--- src/rtl/reorder_buffer_pkg.sv ---
// Shared CPU constants and the result-broadcast payload used by the ROB and
// the reservation stations.
package reorder_buffer_pkg;

    localparam int unsigned ROB_DEPTH  = 16;
    localparam int unsigned ROB_NUM_W  = 6;
    localparam int unsigned ARCH_REG_W = 5;
    localparam int unsigned DATA_W     = 32;

    // Tag meaning "no producer / value ready"; one past the last valid entry.
    localparam logic [ROB_NUM_W-1:0] ROB_INVALID_NUM = 6'b010000;

    typedef struct packed {
        logic                 valid;
        logic [ROB_NUM_W-1:0] rob_num;
        logic [DATA_W-1:0]    data;
    } cdb_t;

endpackage

--- src/rtl/rob_lookup.sv ---
// Operand lookup: returns a ROB entry's result for a reservation station,
// forwarding a same-cycle broadcast ahead of the stored value.
module rob_lookup
    import reorder_buffer_pkg::*;
#(
    parameter int unsigned DEPTH = ROB_DEPTH
) (
    input  logic [ROB_NUM_W-1:0]         index,
    input  cdb_t                         cdb1,
    input  cdb_t                         cdb2,
    input  logic [DEPTH-1:0]             busy,
    input  logic [DEPTH-1:0]             done,
    input  logic [DEPTH-1:0][DATA_W-1:0] data,
    output logic                         ready,
    output logic [DATA_W-1:0]            value
);

    localparam int unsigned PTR_W = (DEPTH > 1) ? $clog2(DEPTH) : 1;

    logic [PTR_W-1:0] slot;

    assign slot = PTR_W'(index);

    // Port 1 beats port 2, and both beat the stored copy.
    always_comb begin
        ready = 1'b0;
        value = '0;
        if (index < ROB_NUM_W'(DEPTH)) begin
            if (cdb1.valid && (cdb1.rob_num == index)) begin
                ready = 1'b1;
                value = cdb1.data;
            end else if (cdb2.valid && (cdb2.rob_num == index)) begin
                ready = 1'b1;
                value = cdb2.data;
            end else if (busy[slot] && done[slot]) begin
                ready = 1'b1;
                value = data[slot];
            end
        end
    end

endmodule

--- src/rtl/reorder_buffer.sv ---
// In-order reorder buffer: allocates tags at the tail, collects results from
// two broadcast ports and retires at most one completed entry per cycle.
module reorder_buffer
    import reorder_buffer_pkg::*;
#(
    parameter int unsigned          DEPTH       = ROB_DEPTH,
    parameter logic [ROB_NUM_W-1:0] INVALID_NUM = ROB_INVALID_NUM
) (
    input  logic                  clock,
    input  logic                  reset,
    input  logic                  alloc_valid,
    input  logic [ARCH_REG_W-1:0] alloc_dest,
    output logic                  alloc_ready,
    output logic [ROB_NUM_W-1:0]  alloc_robNum,
    input  logic                  CDBiscast,
    input  logic [ROB_NUM_W-1:0]  CDBrobNum,
    input  logic [DATA_W-1:0]     CDBdata,
    input  logic                  CDBiscast2,
    input  logic [ROB_NUM_W-1:0]  CDBrobNum2,
    input  logic [DATA_W-1:0]     CDBdata2,
    input  logic [ROB_NUM_W-1:0]  index,
    output logic                  ready,
    output logic [DATA_W-1:0]     value,
    output logic                  commit_valid,
    output logic [ROB_NUM_W-1:0]  commit_robNum,
    output logic [ARCH_REG_W-1:0] commit_dest,
    output logic [DATA_W-1:0]     commit_data,
    input  logic                  flush
);

    localparam int unsigned PTR_W = (DEPTH > 1) ? $clog2(DEPTH) : 1;
    localparam int unsigned CNT_W = $clog2(DEPTH + 1);

    logic [DEPTH-1:0]                 busy;
    logic [DEPTH-1:0]                 done;
    logic [DEPTH-1:0][ARCH_REG_W-1:0] dest;
    logic [DEPTH-1:0][DATA_W-1:0]     data;
    logic [PTR_W-1:0]                 head;
    logic [PTR_W-1:0]                 tail;
    logic [CNT_W-1:0]                 count;

    cdb_t             cdb1;
    cdb_t             cdb2;
    logic [PTR_W-1:0] cdb1_slot;
    logic [PTR_W-1:0] cdb2_slot;
    logic             cdb1_hit;
    logic             cdb2_hit;
    logic             alloc_fire;
    logic             commit_fire;

    function automatic logic [PTR_W-1:0] next_ptr(input logic [PTR_W-1:0] p);
        return (p == PTR_W'(DEPTH - 1)) ? '0 : p + PTR_W'(1);
    endfunction

    assign cdb1 = '{valid: CDBiscast,  rob_num: CDBrobNum,  data: CDBdata};
    assign cdb2 = '{valid: CDBiscast2, rob_num: CDBrobNum2, data: CDBdata2};

    assign cdb1_slot = PTR_W'(cdb1.rob_num);
    assign cdb2_slot = PTR_W'(cdb2.rob_num);

    // Broadcasts only land on entries that were already allocated before this edge.
    assign cdb1_hit = cdb1.valid && (cdb1.rob_num < ROB_NUM_W'(DEPTH)) && busy[cdb1_slot];
    assign cdb2_hit = cdb2.valid && (cdb2.rob_num < ROB_NUM_W'(DEPTH)) && busy[cdb2_slot];

    assign alloc_ready  = (count < CNT_W'(DEPTH));
    assign alloc_robNum = ROB_NUM_W'(tail);
    assign alloc_fire   = alloc_valid && alloc_ready;
    assign commit_fire  = busy[head] && done[head];

    rob_lookup #(
        .DEPTH (DEPTH)
    ) u_lookup (
        .index (index),
        .cdb1  (cdb1),
        .cdb2  (cdb2),
        .busy  (busy),
        .done  (done),
        .data  (data),
        .ready (ready),
        .value (value)
    );

    always_ff @(posedge clock) begin
        if (!reset) begin
            busy          <= '0;
            done          <= '0;
            dest          <= '0;
            data          <= '0;
            head          <= '0;
            tail          <= '0;
            count         <= '0;
            commit_valid  <= 1'b0;
            commit_robNum <= INVALID_NUM;
            commit_dest   <= '0;
            commit_data   <= '0;
        end else if (flush) begin
            busy         <= '0;
            done         <= '0;
            head         <= '0;
            tail         <= '0;
            count        <= '0;
            commit_valid <= 1'b0;
        end else begin
            commit_valid <= commit_fire;
            if (commit_fire) begin
                commit_robNum <= ROB_NUM_W'(head);
                commit_dest   <= dest[head];
                commit_data   <= data[head];
                busy[head]    <= 1'b0;
                head          <= next_ptr(head);
            end
            // Port 2 is written first so port 1 overrides on a shared tag.
            if (cdb2_hit) begin
                done[cdb2_slot] <= 1'b1;
                data[cdb2_slot] <= cdb2.data;
            end
            if (cdb1_hit) begin
                done[cdb1_slot] <= 1'b1;
                data[cdb1_slot] <= cdb1.data;
            end
            if (alloc_fire) begin
                busy[tail] <= 1'b1;
                done[tail] <= 1'b0;
                dest[tail] <= alloc_dest;
                tail       <= next_ptr(tail);
            end
            case ({alloc_fire, commit_fire})
                2'b10:   count <= count + CNT_W'(1);
                2'b01:   count <= count - CNT_W'(1);
                default: count <= count;
            endcase
        end
    end

endmodule
--- config.mk ---
export PLATFORM = ihp-sg13g2
export DESIGN_NAME = reorder_buffer
export DESIGN_NICKNAME = d
export VERILOG_FILES = /design/src/rtl/reorder_buffer_pkg.sv /design/src/rtl/rob_lookup.sv /design/src/rtl/reorder_buffer.sv
export SDC_FILE = /design/constraint.sdc
export NUM_CORES = 2
export LEC_CHECK = 0
export ABC_CLOCK_PERIOD_IN_PS = 1900
export BUFFER_PORTS_ARGS = -buffer_cell sg13g2_buf_4
export CAP_MARGIN = 20
export CORE_UTILIZATION = 35
export DETAILED_ROUTE_END_ITERATION = 8
export SLEW_MARGIN = 30
export SYNTH_ARGS = -nofsm -noshare
export SYNTH_HDL_FRONTEND = slang
export SYNTH_HIERARCHICAL = 1
export SYNTH_SLANG_ARGS = --single-unit
--- constraint.sdc ---
create_clock -name clock -period 1.9 [get_ports clock]
set_clock_uncertainty 0.2 [all_clocks]
set_input_delay 0.38 -clock clock [delete_from_list [all_inputs] [get_ports clock]]
set_output_delay 0.38 -clock clock [all_outputs]
set_load 0.02 [all_outputs]
# ---- Word level (Yosys, flattened, before mapping)
# Index checks and enable logic that the tools add are counted.
dict set report totals {
  regBits 680
  inputBits 93
  output_inout_bits 84
  wordCells 151
}
dict set report op_classes {
  add_sub_neg 4
  n_lt_le_gt_ge 13
  eq_ne 6
  n_mux 61
  bitwise 9
  n_reduce_logical 17
}
# operator count
set op_table {}
lappend op_table {{$mux W512} 4}
lappend op_table {{$bwmux W512} 2}
lappend op_table {{$bmux W32 S4} 2}
lappend op_table {{$demux W32 S4} 2}
lappend op_table {{$mux W32} 8}
lappend op_table {{$mux W16} 11}
lappend op_table {{$bwmux W80} 1}
lappend op_table {{$or A16 B16 Y16} 3}
lappend op_table {{$and A16 B16 Y16} 2}
lappend op_table {{$not A16 Y16} 2}
lappend op_table {{$lt A4 B5 Y1 const B} 5}
lappend op_table {{$bmux W1 S4} 6}
lappend op_table {{$bmux W5 S4} 1}
lappend op_table {{$demux W5 S4} 1}
lappend op_table {{$lt A6 B5 Y1 const B} 3}
lappend op_table {{$demux W1 S4} 4}
lappend op_table {{$ge A4 B1 Y1 const B} 4}
lappend op_table {{$mux W1} 14}
lappend op_table {{$logic_and A1 B1 Y1} 13}
lappend op_table {{$eq A6 B6 Y1} 2}
lappend op_table {{$mux W5} 2}
lappend op_table {{$pmux W5 S2} 1}
lappend op_table {{$add A4 B1 Y4 const B} 2}
lappend op_table {{$eq A4 B4 Y1 const B} 2}
lappend op_table {{10 further kinds} 13}

# ---- Depth between registers and ports, before layout
dict set report depth {
  depth_word 14
  depth_mapped 11
  mapped_depth_nobuf 6
}

# ---- Modules after synthesis
# Netlist, hierarchy kept.
# module instances cells_per_inst area_per_inst_um2 seq_area_each_um2
set modules_own_cells {}
lappend modules_own_cells {reorder_buffer 1 4126 73283.9 33312.4}
lappend modules_own_cells {rob_lookup 1 492 8762.3 0.0}

# ---- Worst setup path after synthesis
# OpenSTA, ideal clock, no wires.
dict set report synth_timing {
  path_kind {input to output}
  start {in index[2]}
  end {out value[0]}
  arrival_ns 1.340
  required_ns 1.320
  setup_slack_ns -0.020
  path_stages 8
  n_path_buf 4
  cell_sequence {buf_8 buf_16 buf_8 buf_4 mux4_1 mux4_1 nand2_1 nand2_1}
}
dict set report synth_via {
  elab_chain_len 7
}
# element line_no
set synth_lines {}
lappend synth_lines {{start, declared} reorder_buffer.sv:21} ;# input logic [ROB_NUM_W-1:0] index,
lappend synth_lines {{$bmux W1 S4} rob_lookup.sv:35} ;# end else if (busy[slot] && done[slot]) begin
lappend synth_lines {{$mux W1 (implied by the code)} rob_lookup.sv:35}
lappend synth_lines {{$logic_and A1 B1 Y1} rob_lookup.sv:35}
lappend synth_lines {{$mux W32} rob_lookup.sv:35}
lappend synth_lines {{$mux W32} rob_lookup.sv:32} ;# end else if (cdb2.valid && (cdb2.rob_num == index)) begin
lappend synth_lines {{$mux W32} rob_lookup.sv:29} ;# if (cdb1.valid && (cdb1.rob_num == index)) begin
lappend synth_lines {{$mux W32 (*)} rob_lookup.sv:28} ;# if (index < ROB_NUM_W'(DEPTH)) begin
lappend synth_lines {{end, declared} reorder_buffer.sv:23} ;# output logic [DATA_W-1:0] value,
# Every way passes the cells marked *; elsewhere a longest branch is shown, timed or not. The select of a mux whose other input is x is not followed.

# ---- Worst setup path in the final report
dict set report layout_timing {
  start {in index[2]}
  end {out value[10]}
}
# The elaborated chain is that of the path after synthesis.

==> flow_summary_export.csv <==
group,metric,value,unit
critical_path,worstPathCellList,"buf_4 -> buf_8 -> buf_1 -> and2_1 -> a221oi_1 -> a22oi_1 -> and4_2 -> buf_16 -> buf_16 -> buf_1 -> buf_8 -> nand2_2 -> nand2_2 -> buf_8",
detailed_routing,drt-initial-drc-count,2996,
global_routing,grt_start_max_net_pins,17,
critical_path,reg2reg_slack,-0.01,ns
clock_tree,clock-root-buffer,"buf_16",
sta,setup_violations,38,
clock_tree,htree_levels,4,
die,die_y,519.2,um
outcome,violations,"max-fanout violations, negative setup slack",
clock_tree,cts.sinks,680,
critical_path,path_common_cell,"buf_8",
critical_path,crit_path_max_fanout,8,
power_and_ir_drop,power.leakage,8.894,uW
sta,slew_headroom,85.52,%
sta,max_freq,0.4274,GHz
global_routing,grt_overflow,0,
global_routing,grt_pass1_wl,338.3,mm
global_routing,grt_pass1_vias,38820,
die,start_util,35.33,%
clock_tree,clk_pin_slew,0.03,ns
global_routing,grt_antenna_before_repair,0,
synth,synth_comb_area_leader,"multiplexers",
detailed_routing,wl_metal4,16.10,mm
min_path,hold_depth,3,
die,tapCellCount,0,
die,die_area,269600,um2
synth,synth_cell_types,45,
synth,synthMuxAreaShare,22.52,%
min_path,worstHoldPathType,"in2reg",
power_and_ir_drop,ir_drop,24.31,mV
sta,finalMaxSlewViolations,0,
sta,min_period_over_period,123.1,%
detailed_routing,viasPerCell,6.577,
synth,netlist_instances,4618,
placed_design,portBuffers,173,
critical_path,startpoint_type,"input pin",
clock_tree,cts_buffers,102,
critical_path,r2r_cells,12,
placed_design,post-place-ws,-0.5204,ns
die,die_w,519.2,um
detailed_routing,routedWlPerCell,40.08,um
synth,synth_compound_area_share,11.76,%
detailed_routing,drcViolationCount,0,
sta,final_hold_viol_count,0,
synth,ys_seq_elements,680,
synth,synth-simple-area-share,13.29,%
critical_path,required,1.32,ns
final_layout,num_antenna_cells,0,
job,maxCapViolCount,0,
final_layout,layout.nets,6081,
die,rows,127,
detailed_routing,wl_metal3,110.7,mm
critical_path,crit_type,"in2out",
synth,yosys_warnings,4,
min_path,min_from,"CDBdata2[12]",
clock_tree,clkLatencyLatePin,0.36,ns
sta,fin_ws,-0.4397,ns
final_layout,area_growth,23.66,%
power_and_ir_drop,power_density,345.4,nW/um2
sta,fin_crit,2.340,ns
min_path,min_to,"data[140]",
critical_path,arrival,1.76,ns
final_layout,final_layout_size_suffix_gt1_share,15.36,%
placed_design,gp_congestion,0.5333,
final_layout,fill_cells,13610,
critical_path,reg2reg_to,"data[411]",
detailed_routing,wl,240.4,mm
sta,fin_tns_setup,-12.21,ns
critical_path,slowest_stage,"and4_2",
sta,tightest_slew,0.3632,ns
synth,synth.avg_cell_area,17.77,um2
global_routing,grt_usage,11.16,%
die,ios,177,
die,core,232300,um2
critical_path,endpoint_kind,"output port",
detailed_routing,drt_first_pass_iters,5,
sta,drv_fanout,1,
outcome,status,"complete, but fails checks",
synth,synth_xor_area_share,0.3538,%
placed_design,dpl.hpwl,188.5,mm
clock_tree,cts_tree,"built",
synth,synthFlopType,"dfrbpq_1",
detailed_routing,drt-metal2-wl,112.7,mm
final_layout,final_util,43.69,%
detailed_routing,via_count,39450,
sta,rsz0062_at_grt,"true",
critical_path,r2r-start,"busy[12]",
clock_tree,cts_max_path_buffers,3,
synth,yosysSeqAreaShare,40.60,%
synth,synth.cell_area,82050,um2
detailed_routing,ant_nets,0,
critical_path,slowest_delay,0.25,ns
-- cell type report --
type / instances / area (um2) / area share, %
inverter: 344 / 1885 / 1.858
multi-input combinational: 3017 / 39740 / 39.17
sequential: 680 / 33330 / 32.85
tie: 683 / 4957 / 4.885
timing repair buffer: 1160 / 16430 / 16.19
clock buffer: 113 / 5126 / 5.051
-- metal layers --
metal,global-route usage [%],up-vias,share of wire (%)
Metal2,25.70,18760,47
Metal5,0.1111,-,0.37
Metal4,0.9488,44,6.7
Metal3,18.55,1800,46
Metal1,-,18850,-
-- stage by stage --
stage / total power [uW] / hold WS (ns) / instance area, um2 / std cells
after floorplan: 21000 / 0.07578 / 87040 / 5299
after global placement: 21710 / 0.09150 / 94750 / 5849
after detailed placement: 21720 / 0.09675 / 94750 / 5849
after CTS: 34880 / 0.01878 / 100900 / 5982
after global routing: 35610 / 0.03026 / 101500 / 5997
final: 35050 / 0.09760 / 101500 / 5997
-- worst max-delay path by stage --
stage,cells after the start,startpoint,endpoint
after global routing,9,busy[11],value[9]
after detailed placement,10,index[0],value[8]
after floorplan,10,index[2],value[11]
after global placement,11,CDBrobNum[1],data[434]
final,14,index[2],value[10]
after CTS,9,busy[11],value[9]
-- logic make-up (layout without fill, tap and decap cells) --
family          Yosys count  after routing
buf+inv                 919           1617
flops                   680            680
xor+xnor                 20             20
other cells               2            683
mux                     655            655
simple gates           1350           1350
compound gates          992            992
-- worst max-delay path, delay by kind of cell --
family	cells	cell delay, ns
compound gates	2	0.20
simple gates	4	0.44
buf+inv	8	0.72
-- sequential cells by signal, indices dropped and copies added (netlist names) --
signal,count
commit_robNum,5
data,512
busy,16
commit_data,32
tail,4
commit_dest,5
done,16
count,5
dest,80
commit_valid,1
head,4
-- power breakdown --
part	switching, uW	internal [uW]	total (uW)
Combinational	1240	1060	2300
Sequential	5.76	19400	19400
Clock	4700	8630	13300
-- synth_stat cells, types with 85 or more instances --
master / n / area share, %
nand2_1: 788 / 7.0
dfrbpq_1: 680 / 41
o21ai_1: 520 / 5.7
inv_1: 339 / 2.2
mux4_1: 330 / 15
mux2_1: 323 / 7.1
buf_1: 234 / 2.1
a21oi_1: 215 / 2.4
nand2b_1: 210 / 2.3
a22oi_1: 170 / 2.2
buf_2: 130 / 1.4
nor2_1: 114 / 1.0
buf_8: 106 / 3.0
buf_4: 85 / 1.5
-- cell usage in the layout (no fill, tap or decap), drive strengths merged, types with 3 or more instances in the layout --
cell type	n
and3	14
and2	53
and4	5
o21ai	520
nand3b	5
a22oi	170
inv	344
nor3	12
nor2b	26
mux4	330
dlygate4sd3	3
a21o	71
or2	48
mux2	325
a21oi	217
nand3	18
dfrbpq	680
nand4	15
nand2	793
nand2b	213
a221oi	14
nor4	26
xor2	9
buf	1270
nor2	121
xnor2	11
tielo	3
tiehi	680
-- timing repair --
action,4_1_cts,5_1_grt
setup buffers,22,18
resized for setup,124,68
pin swaps,14,13
hold buffers,3,0
hold endpoints to repair,10,0
setup endpoints to repair,102,357
Note: power is estimated with default switching activity, not from simulation.
